[config.mk]
export PLATFORM = ihp-sg13g2
export DESIGN_NAME = ibtb_update_queue
export DESIGN_NICKNAME = d
export VERILOG_FILES = /design/src/rtl/corep_pkg.sv /design/src/rtl/ibtb_update_queue.sv
export SDC_FILE = /design/constraint.sdc
export NUM_CORES = 1
export LEC_CHECK = 0
export BUFFER_PORTS_ARGS = -buffer_cell sg13g2_buf_4
export CAP_MARGIN = 25
export CORE_MARGIN = 25
export CORE_UTILIZATION = 61
export DETAILED_ROUTE_END_ITERATION = 10
export PLACE_DENSITY = 0.86
export SLEW_MARGIN = 20
export SYNTH_ARGS = -nofsm -noshare
export SYNTH_HDL_FRONTEND = slang
export SYNTH_SLANG_ARGS = --single-unit
[constraint.sdc]
create_clock -name CLK -period 2.6 [get_ports CLK]
set_input_delay 0.13 -clock CLK [delete_from_list [all_inputs] [get_ports CLK]]
set_output_delay 0.13 -clock CLK [all_outputs]
set_load 0.1 [all_outputs]
[src/rtl/corep_pkg.sv]
// Core-wide shared types: branch-predictor payload fields and the ibtb update-queue entry.
package corep;

    localparam int unsigned PC38_W    = 38;
    localparam int unsigned IBTB_GH_W = 8;
    localparam int unsigned ASID_W    = 16;
    localparam int unsigned IBTB_INFO_W = 32;

    typedef logic [PC38_W-1:0]      pc38_t;
    typedef logic [IBTB_GH_W-1:0]   ibtb_gh_t;
    typedef logic [ASID_W-1:0]      asid_t;
    typedef logic [IBTB_INFO_W-1:0] ibtb_info_t;

    localparam int unsigned IBTB_UQ_DEPTH = 8;
    localparam int unsigned IBTB_UQ_IDX_W = $clog2(IBTB_UQ_DEPTH);

    typedef struct packed {
        pc38_t      src_pc38;
        ibtb_gh_t   ibtb_gh;
        asid_t      asid;
        ibtb_info_t tgt_ibtb_info;
    } ibtb_uq_entry_t;

endpackage

[src/rtl/ibtb_update_queue.sv]
// Circular buffer of resolved indirect-branch updates draining one per cycle into the ibtb,
// merging a new update into the newest entry when they target the same ibtb slot.
module ibtb_update_queue
    import corep::*;
(
    input  logic                     CLK,
    input  logic                     nRST,
    input  logic                     enq_valid,
    output logic                     enq_ready,
    input  pc38_t                    enq_src_pc38,
    input  ibtb_gh_t                 enq_ibtb_gh,
    input  asid_t                    enq_asid,
    input  ibtb_info_t               enq_tgt_ibtb_info,
    input  logic                     clear,
    input  logic                     update_stall,
    output logic                     update_valid,
    output pc38_t                    update_src_pc38,
    output ibtb_gh_t                 update_ibtb_gh,
    output asid_t                    update_asid,
    output ibtb_info_t               update_tgt_ibtb_info,
    output logic [IBTB_UQ_IDX_W:0]   occupancy
);

    localparam int unsigned PTR_W = IBTB_UQ_IDX_W + 1;

    ibtb_uq_entry_t           mem_q [IBTB_UQ_DEPTH];
    logic [PTR_W-1:0]         head_q, tail_q, occ_q;
    logic [PTR_W-1:0]         head_d, tail_d;
    logic [IBTB_UQ_IDX_W-1:0] head_idx, tail_idx, newest_idx;
    logic                     empty, full, deq, key_match, merge, wr_new, wr_merge;
    ibtb_uq_entry_t           head_entry;

    // Pointer/merge control and head presentation
    always_comb begin
        empty      = 1'b0;
        full       = 1'b0;
        deq        = 1'b0;
        key_match  = 1'b0;
        merge      = 1'b0;
        wr_new     = 1'b0;
        wr_merge   = 1'b0;
        head_d     = head_q;
        tail_d     = tail_q;
        head_entry = '0;

        head_idx   = head_q[IBTB_UQ_IDX_W-1:0];
        tail_idx   = tail_q[IBTB_UQ_IDX_W-1:0];
        newest_idx = tail_idx - IBTB_UQ_IDX_W'(1);

        empty = (head_q == tail_q);
        full  = (head_idx == tail_idx) && (head_q[IBTB_UQ_IDX_W] != tail_q[IBTB_UQ_IDX_W]);
        deq   = ~empty & ~update_stall;

        key_match = ({mem_q[newest_idx].src_pc38, mem_q[newest_idx].ibtb_gh, mem_q[newest_idx].asid}
                     == {enq_src_pc38, enq_ibtb_gh, enq_asid});
        // A sole entry leaving this cycle cannot absorb a merge; it becomes a fresh enqueue
        merge = ~empty & key_match & ~(deq & (occ_q == PTR_W'(1)));

        enq_ready = merge | ~full;
        wr_merge  = enq_valid & merge & ~clear;
        wr_new    = enq_valid & enq_ready & ~merge & ~clear;

        if (clear) begin
            head_d = '0;
            tail_d = '0;
        end else begin
            head_d = head_q + PTR_W'(deq);
            tail_d = tail_q + PTR_W'(wr_new);
        end

        if (!empty) head_entry = mem_q[head_idx];
        update_valid         = ~empty;
        update_src_pc38      = head_entry.src_pc38;
        update_ibtb_gh       = head_entry.ibtb_gh;
        update_asid          = head_entry.asid;
        update_tgt_ibtb_info = head_entry.tgt_ibtb_info;
        occupancy            = occ_q;
    end

    always_ff @(posedge CLK or negedge nRST) begin
        if (!nRST) begin
            head_q <= '0;
            tail_q <= '0;
            occ_q  <= '0;
            for (int i = 0; i < int'(IBTB_UQ_DEPTH); i++) mem_q[i] <= '0;
        end else begin
            head_q <= head_d;
            tail_q <= tail_d;
            occ_q  <= tail_d - head_d;
            if (wr_new) begin
                mem_q[tail_idx] <= '{src_pc38: enq_src_pc38, ibtb_gh: enq_ibtb_gh,
                                     asid: enq_asid, tgt_ibtb_info: enq_tgt_ibtb_info};
            end else if (wr_merge) begin
                mem_q[newest_idx].tgt_ibtb_info <= enq_tgt_ibtb_info;
            end
        end
    end

endmodule

==> results of run 1 <==
layout make-up:
cell class,instances,area (um^2)
Clock buffer,113,5130
Clock inverter,1,10.9
Fill cell,3734,29900
Inverter,54,312
Multi-Input combinational cell,2087,32900
Sequential cell,764,37400
Timing Repair Buffer,1071,16400
how the worst max path moves through the flow:
stage	from	endpoint	slack [ns]	cells past startpoint
floorplan	tail_q[0]	mem_q[100]	0.18	21
global placement	tail_q[1]	mem_q[108]	-0.71	21
detailed placement	tail_q[1]	mem_q[122]	-0.80	21
CTS	tail_q[1]	mem_q[113]	-0.52	22
global route	tail_q[2]	mem_q[689]	-1.18	20
finish	tail_q[2]	mem_q[114]	-0.92	20
through the flow:
stage,cells,total power [mW],util (%)
after floorplan,3280,22.9,-
after global placement,3873,24.6,67.1
after detailed placement,3873,24.9,67.1
after CTS,4046,34.7,72.9
after global routing,4090,36.2,75.5
final,4090,35.6,75.5
cells in the final DEF (no fill, tap or decap), drive strengths merged:
master	netlist	routed
a21o	60	60
a21oi	125	125
a221oi	69	69
a22oi	45	45
and2	14	14
and3	14	14
and4	3	3
buf	375	1145
dfrbpq	764	764
dlygate4sd3	0	39
inv	54	55
mux2	753	753
mux4	211	211
nand2	96	96
nand2b	82	82
nand3	20	20
nand4	15	15
nor2	150	150
nor2b	141	141
nor3	28	28
nor4	14	14
o21ai	163	163
or2	9	9
or3	21	21
or4	6	6
xnor2	23	23
xor2	25	25
layer usage:
layer	part of all wire, %	vias to the layer above
Metal1	-	14400
Metal2	47	17600
Metal3	39	3377
Metal4	14	165
Metal5	0.53	-
flip-flops by register name (all words and copies together) (netlist names):
signal,cells
head_q,4
tail_q,4
mem_q,752
occupancy,4
report_power, final:
| part | internal [mW] | switching, mW |
|---|---|---|
| Sequential | 17.7 | 0.820 |
| Clock | 6.32 | 3.69 |
| Combinational | 3.17 | 3.91 |
| Total | 27.2 | 8.43 |
cell families (layout without fill, tap and decap cells):
| group | after synthesis | count (layout) |
|---|---|---|
| mux | 964 | 964 |
| flops | 764 | 764 |
| simple gates | 613 | 613 |
| compound gates | 462 | 462 |
| buf+inv | 429 | 1239 |
| xor+xnor | 48 | 48 |
what timing repair did:
action | in CTS | in global routing
gates resized for setup | 152 | 248
pin swaps | 29 | 34
setup buffers | 20 | 46
endpoints found under the hold margin | 281 | 0
hold buffers | 39 | 0
setup endpoints to repair | 827 | 828
worst reg2reg max path, delay by kind of cell (launching register included):
family                 cells  stage delay (ns)
DFF                        1             0.20
and+or+nand+nor            7             1.37
muxes                      1             0.17
buffers and inverters      8             0.96
AOI/OAI and AO/OA          4             0.65
==> impl_results.md, run 1 <==
- Worst EP required: 2.82 ns
- Die H: 402 um
- CTS sink cnt: 764
- CTS Root Cell: buf_16
- Seq/Total Area, Yosys: 49.6%
- Area Growth Syn to Fin: 22.2%
- Status: finished, violations left
- # rows: 92
- CTS Buf Count: 113
- Setup WS pre-CTS: -0.796 ns
- Synth Flop Type: dfrbpq_1
- Skew final: 0.0705 ns
- Hold slack: 0.0787 ns
- Nets: 4190
- Crit-path slowest cell: o21ai_1
- Slew @ Worst Pin: 0.484 ns
- Synth Register Bits: 764
- Hold Crit Class: in -> reg
- PwrDens: 386 nW/um^2
- Final ANT Viol Nets: 0
- Yosys warnings: 1
- CP delay by family, top: simple AND/OR/NAND/NOR gates
- Fmax: 0.284 GHz
- Max-slew violations: 0
- Worst rel slew slack: 80.7%
- Wire length per cell: 53.5 um
- H-tree depth: 4
- Fin area: 92200 um^2
- Unique cell type count in the Yosys netlist: 39
- Metal3 Use GR: 21.7%
- Routed length on Metal4: 29800 um
- Pins over their fanout limit: 1
- GRT Metal4 Usage: 1.88%
- Busiest grt layer: Metal2
- # Taps: 0
- DR iter-0 viols: 4155
- Vias in the first global route: 32400
- Simple-gate share of the synthesized area: 7.18%
- Vias: 35600
- Syn nets: 3379
- Failing checks: fanout limit, setup timing
- I/O pins: 199
- Total gr overflow: 0
- Clock latency on the worst-skew pair: 0.40 ns
- Minimum clock period: 3.52 ns
- Post-DP Area: 81900 um^2
- Post-synth top area cell: dfrbpq_1
- Maximum vdd drop: 8.96 mV
- DR pass1 iterations: 8
- Period utilisation layout: 135%
- R2r endpoint: mem_q[114]
- Worst stage delay on the critical path: 0.31 ns
- Count leader, synth: dfrbpq_1
- Largest net degree at the start of global routing: 17
- Initial Util: 61.8%
- Worst EP arrival: 3.74 ns
- RSZ-0062 raised after global routing: yes
- Hold Startpoint: enq_src_pc38[13]
- Antenna violations before repair: 0
- Critical path buffers and inverters: 8
- Worst-path clk slew: 0.03 ns
- Final wirelength: 219000 um
- Die W: 402 um
- CP max FO: 8
- WL Metal2: 103000 um
- Hold path depth: 3
- Final worst slack: -0.921 ns
- Setup crit end kind: flop
- Port Buffers: 198
- Post-DP HPWL: 133000 um
- First-pass GRT wire length: 278000 um
- Post-synthesis cell count: 3280
- Setup crit start kind: flop
- Core Area: 122000 um^2
- # setup viols final: 761
- TritonCTS clock tree: built
- Static Leak: 2930 nW
- Worst r2r src: tail_q[2]
- Routability cong.: 0.549
- Detailed-route vias per instance: 8.69
- Critical path, cell by cell: buf_8 > buf_2 > inv_4 > buf_1 > a21o_1 > a221oi_1 > o21ai_1 > and4_1 > and4_2 > nand4_1 > nor4_2 > buf_8 > nand2_2 > o21ai_1 > and2_2 > nand3_1 > buf_4 > buf_16 > buf_16 > mux2_1
- WL Metal3: 84900 um
- TNS Setup: -524.32 ns
- Hold path endpoint: mem_q[539]
- Worst reg2reg setup slack: -0.92 ns
- Post-route DRC violation count: 0
- Largest family of logic cells by synthesized area: multiplexers
- Mux share of post-synthesis cell area: 28.8%
- Share of post-route cells with drive strength above 1: 19.2%
- GRT Util Overall: 15.0%
- Worst R2R Path Depth: 20
- Critical path type: reg -> reg
- Mapped cell area: 75400 um^2
- Average cell area after synthesis: 23.0 um^2
- Compound-gate portion of the synthesized area: 6.46%
- Top post-synthesis cells by count: dfrbpq_1 (764), mux2_1 (753), mux4_1 (211)
- Final hold violations: 0
- Dominant cells by area after synthesis: dfrbpq_1 (50%), mux2_1 (18%), mux4_1 (11%)
- Grt Metal2 use: 37.9%
- Max Cap Viol: 0
- N_diodes: 0
- DIE AREA: 161000 um^2
- Top-area cell type share of the netlist area: 49.6%
- Xor and xnor area share after synthesis: 0.924%
- Max Root-Sink Buffers: 3
Note: power is estimated with default switching activity, not from simulation.
==> inputs of run 2 (changes only) <==
==> constraint.sdc (replaced) <==
create_clock -name CLK -period 2.6 [get_ports CLK]
set_input_delay 0.26 -clock CLK [delete_from_list [all_inputs] [get_ports CLK]]
set_output_delay 0.26 -clock CLK [all_outputs]
set_load 0.1 [all_outputs]
==> impl_results.md, run 2 (synthesis gave the netlist of run 1 again) <==
- Status: finished, violations left
- Failing checks: fanout limit, setup timing
- Routability cong.: 0.551 (+0.25%)
- Core Area: 122000 um^2 (unchanged)
- Fillers: 4281 (+15%)
- Max Cap Viol: 0 (unchanged)
- Final wirelength: 192000 um (-12%)
- GRT Util Overall: 14.3% (-0.65 points)
- CTS Buf Count: 113 (unchanged)
- Area of the multi-input gates: 32800 um^2 (-0.49%)
- Critical path type: reg -> reg
- Pins over their fanout limit: 1 (unchanged)
- CTS Root Cell: buf_16
- Biggest register: mem_q
- Setup WS pre-CTS: -0.821 ns (-0.0249 ns)
- Final worst slack: -0.784 ns (+0.137 ns)
- DR iter-0 viols: 3186 (-23%)
- Max Root-Sink Buffers: 3 (unchanged)
- Critical path, cell by cell: buf_8 > buf_1 > nor2_2 > buf_2 > buf_4 > buf_1 > a221oi_1 > a221oi_1 > xor2_1 > nor4_1 > buf_2 > nand4_1 > nor4_2 > buf_8 > buf_2 > buf_8 > nor2_1 > buf_2 > nor4_1 > a221oi_1 > a221oi_1 > or3_1
- Post-route DRC violation count: 0 (unchanged)
- Maximum vdd drop: 7.86 mV (-12%)
- First-pass GRT wire length: 268000 um (-3.5%)
- Worst EP required: 2.83 ns (about the same)
- Total power: 35.0 mW (-1.5%)
- Post-DP Area: 82200 um^2 (+0.41%)
- Die W: 402 um (unchanged)
- Fmax: 0.296 GHz (+4.1%)
- DIE AREA: 161000 um^2 (unchanged)
- CP max FO: 8 (unchanged)
- Area Growth Syn to Fin: 17.7%
- Total gr overflow: 0 (unchanged)
- Port Buffers: 198 (unchanged)
- Detailed-route vias per instance: 8.09 (-6.9%)
- Minimum clock period: 3.38 ns (-0.137 ns)
- Finished Core Util: 72.7% (-2.8 points)
- I/O pins: 199 (unchanged)
- Vias: 32600 (-8.2%)
- N_diodes: 0 (unchanged)
- # Taps: 0 (unchanged)
- Finished Layout Cells: 4032 (-1.4%)
- Antenna violations before repair: 0 (unchanged)
- Period utilisation layout: 130% (-5.3 points)
- Commonest cells after routing, fill and taps aside: dfrbpq_1 (762), mux2_1 (753), buf_1 (464)
- Post-DP HPWL: 134000 um (+0.69%)
- Fin area: 88700 um^2 (-3.7%)
- CTS sink cnt: 764 (unchanged)
- # setup viols final: 812 (+6.7%)
- Placed insts: 3881 (+0.21%)
- Vias in the first global route: 32300 (-0.29%)
- Setup crit start kind: flop
- Final ANT Viol Nets: 0 (unchanged)
- Clock latency on the worst-skew pair: 0.36 ns (-0.04 ns)
- Max reg flops: 752 (unchanged)
- Wire length per cell: 47.7 um (-11%)
- Static Leak: 2980 nW (+1.8%)
- Slew @ Worst Pin: 0.455 ns (-0.0291 ns)
- Most common cell after layout, fill and taps aside: dfrbpq_1
- H-tree depth: 4 (unchanged)
- Hold slack: 0.120 ns (+0.0418 ns)
- Worst stage delay on the critical path: 0.25 ns (-0.06 ns)
- TNS Setup: -464.91 ns (+59.41 ns)
- Worst-path clk slew: 0.03 ns (about the same)
- WL Metal3: 78500 um (-7.6%)
- Routed length on Metal4: 17200 um (-42%)
- RSZ-0062 raised after global routing: yes
- Nets: 4132 (-1.4%)
- Crit-path slowest cell: nor4_1
- WL Metal2: 95600 um (-7.2%)
- Share of post-route cells with drive strength above 1: 17.3% (-1.9 points)
- Hold Crit Class: in -> reg
- Register area: 37400 um^2 (about the same)
- TritonCTS clock tree: built
- Initial Util: 61.8% (unchanged)
- Worst EP arrival: 3.62 ns (-0.12 ns)
- Final hold violations: 0 (unchanged)
- # rows: 92 (unchanged)
- DR pass1 iterations: 6 (-2)
- Skew final: 0.0247 ns (-0.0459 ns)
- Largest net degree at the start of global routing: 17 (unchanged)
- Worst rel slew slack: 81.8% (+1.2 points)
- Setup crit end kind: flop
- Die H: 402 um (unchanged)
- Max-slew violations: 0 (unchanged)
- PwrDens: 395 nW/um^2 (+2.3%)
## run 2: final cells by class
cell class | instances | share of cell area, %
clock buffers | 113 | 5.78
repair buffers | 1013 | 14.8
clock inverters | 1 | 0.0123
multi-input cells | 2087 | 36.9
flip-flops and latches | 764 | 42.2
inverters | 54 | 0.350
## run 2: power by group
group	switching [mW]	internal, mW
Clock	3.55	6.31
Combinational	3.69	3.09
Sequential	0.732	17.7
## run 2: routing by layer
metal   global-route usage, %  share of wire (%)  up-vias
Metal5                  0.156               0.46        -
Metal4                   1.81                9.0       71
Metal3                   21.4                 41     2121
Metal2                   35.4                 50    16200
Metal1                      -                  -    14300
## run 2: critical path, delay by kind of cell, from the launching register on
kind | cells | cell delay [ns]
buffers and inverters | 10 | 1.29
AOI/OAI and AO/OA | 4 | 0.60
and+or+nand+nor | 7 | 1.04
DFF | 1 | 0.20
xor gates and xnor gates | 1 | 0.13
## run 2: path summary, 6_finish.rpt
path	slack, ns	endpoint	from	cells after the start
setup / recovery	-0.78	occupancy[3]	tail_q[1]	22
hold / removal	0.12	mem_q[259]	enq_src_pc38[15]	3
setup reg to reg	-0.78	occupancy[3]	tail_q[1]	22
hold reg to reg	0.30	mem_q[148]	mem_q[148]	2
max in group asynchronous	1.43	mem_q[595]	nRST	6
min in group asynchronous	0.32	mem_q[440]	nRST	3
## run 2: what timing repair did
action	CTS	global route
resized for setup	91	47
setup buffers	19	17
pin swaps	21	22
setup endpoints to repair	843	840
endpoints found under the hold margin	0	3
hold buffers	0	2
==> inputs of run 3 (changes only) <==
- CORE_UTILIZATION: 61 -> 66
- PLACE_DENSITY: 0.86 -> 0.92
- clock period: 2.6 -> 4.1 ns (I/O delays scaled with it)
==> impl_results.md, run 3 (synthesis gave the netlist of run 1 again) <==
- Status: finished, violations left
- Failing checks: fanout limit
- Nets: 3923 (-5.1%)
- Biggest register: mem_q
- N_diodes: 0 (unchanged)
- Skew final: 0.0224 ns (-0.00225 ns)
- Detailed-route vias per instance: 8.45 (+4.4%)
- GRT Util Overall: 15.6% (+1.3 points)
- Hold path depth: 2 (-1)
- CTS Root Cell: buf_16
- Hold slack: 0.247 ns (+0.127 ns)
- Final worst slack: 0.0467 ns (+0.830 ns)
- Worst-path clk slew: 0.03 ns (about the same)
- Finished Layout Cells: 3823 (-5.2%)
- Fmax: 0.247 GHz
- Slew @ Worst Pin: 0.601 ns (+0.146 ns)
- Vias in the first global route: 31800 (-1.7%)
- Metal3 Use GR: 22.6% (+1.2 points)
- Initial Util: 66.4% (+4.6 points)
- # Taps: 0 (unchanged)
- Max reg flops: 752 (unchanged)
- Setup WS pre-CTS: 0.268 ns (+1.09 ns)
- GRT Metal4 Usage: 2.38% (+0.58 points)
- DR iter-0 viols: 3212 (+0.82%)
- Setup crit end kind: output pin
- Post-DP HPWL: 131000 um (-2.3%)
- Minimum clock period: 4.05 ns
- CP max FO: 8 (unchanged)
- Final wirelength: 185000 um (-4.0%)
- Worst reg2reg setup slack: 0.06 ns (+0.84 ns)
- Core Area: 114000 um^2 (-7.0%)
- Hold Crit Class: in -> reg
- Busiest grt layer: Metal2
- First-pass GRT wire length: 270000 um (+0.84%)
- Die H: 388 um (-3.4%)
- Most common cell after layout, fill and taps aside: dfrbpq_1
- Worst EP arrival: 3.64 ns (+0.02 ns)
- Max Root-Sink Buffers: 3 (unchanged)
- Die W: 388 um (-3.4%)
- Hold_buf cts: 0 (unchanged)
- DIE AREA: 151000 um^2 (-6.6%)
- Total gr overflow: 0 (unchanged)
- Final hold violations: 0 (unchanged)
- Max-slew violations: 0 (unchanged)
- Hold path endpoint: tail_q[3]
- PwrDens: 264 nW/um^2 (-33%)
- Worst r2r src: tail_q[1]
- Area Growth Syn to Fin: 10.4%
- RSZ-0062 raised after global routing: yes
- Pins over their fanout limit: 1 (unchanged)
- Vias: 32300 (-1.0%)
- Port Buffers: 198 (unchanged)
- # rows: 89 (-3.3%)
- Maximum vdd drop: 4.06 mV (-48%)
- R2r endpoint: mem_q[295]
- Hold Startpoint: clear
- Antenna violations before repair: 0 (unchanged)
- Static Leak: 2660 nW (-11%)
- # setup viols final: 0 (-100%)
- Period utilisation layout: 98.9%
- I/O pins: 199 (unchanged)
- Fin area: 83300 um^2 (-6.2%)
- Post-route DRC violation count: 0 (unchanged)
- Worst rel slew slack: 76.0% (-5.8 points)
- Largest net degree at the start of global routing: 17 (unchanged)
- Final ANT Viol Nets: 0 (unchanged)
- Max Cap Viol: 0 (unchanged)
- Routability cong.: 0.546 (-0.84%)
- Critical path type: reg -> out
- Placed insts: 3705 (-4.5%)
- Clock latency on the worst-skew pair: 0.36 ns (about the same)
- Worst R2R Path Depth: 19 (-14%)
- CTS sink cnt: 764 (unchanged)
- H-tree depth: 4 (unchanged)
- Setup crit start kind: flop
- Share of post-route cells with drive strength above 1: 11.0% (-6.4 points)
- Grt Metal2 use: 38.8% (+3.3 points)
- Post-DP Area: 78100 um^2 (-5.1%)
- Commonest cells after routing, fill and taps aside: dfrbpq_1 (764), mux2_1 (753), buf_1 (522)
- TNS Setup: 0 ns (+464.91 ns)
- TritonCTS clock tree: built
- Wire length per cell: 48.3 um (+1.3%)
- CTS Buf Count: 113 (unchanged)
- DR pass1 iterations: 5 (-1)
- Worst EP required: 3.69 ns (+0.86 ns)
==> run 3: cell types whose count changed in the layout (fill, tap and decap cells not counted), moves of 35 or more <==
cell	before	now
buf_16	148	113
buf_8	147	13
buf_2	119	60
buf_4	246	209
buf_1	464	522
==> run 3: repair_timing <==
action | 4_1_cts | 5_1_grt
setup endpoints to repair | 0 | 427
setup buffers | 0 | 4
gates resized for setup | 0 | 3
==> run 3: critical path, stage by stage, from the launching register on <==
cell and delay [ns]:
dfrbpq_1 0.25, buf_2 0.21, buf_1 0.17, buf_1 0.22, buf_1 0.26, nor2b_1 0.16, a221oi_1 0.09, a221oi_1 0.17
a221oi_1 0.11, xor2_1 0.16, nor2_1 0.20, nand4_1 0.26, nor4_2 0.40, buf_1 0.22, or2_1 0.18, buf_4 0.21
==> run 3: worst max path at each step <==
stage	startpoint	end	slack [ns]
CTS	tail_q[0]	enq_ready	0.0003
floorplan	tail_q[0]	enq_ready	1.66
detailed placement	tail_q[0]	mem_q[258]	0.27
global route	tail_q[2]	enq_ready	-0.12
finish	tail_q[1]	enq_ready	0.05
global placement	tail_q[2]	mem_q[478]	0.31
==> run 3: layer usage <==
metal   wire length (um)  up-vias  share of wire (%)
Metal5              1740        -               0.94
Metal4             19800      139                 11
Metal3             75600     2528                 41
Metal2             87400    15800                 47
Metal1                 -    13800                  -
==> run 3: power breakdown <==
part | internal (mW) | switching, mW
clock | 4.00 | 2.25
combinational | 1.81 | 2.27
sequential | 11.2 | 0.471
total | 17.0 | 4.99
==> run 3: stage by stage <==
step           power, mW  utilization [%]
6_report            22.0             73.3
4_1_cts             21.9             73.3
5_1_grt             22.4             73.3
2_1_floorplan       14.5                -
3_3_place_gp        15.5             68.8
3_5_place_dp        15.7             68.8
==> run 3: layout make-up <==
class,count,area [um^2]
fill,3885,30300
sequential,764,37400
timing repair buffer,804,7670
clock inverter,1,10.9
inverter,54,310
clock buffer,113,5130
multi-input combinational,2087,32700
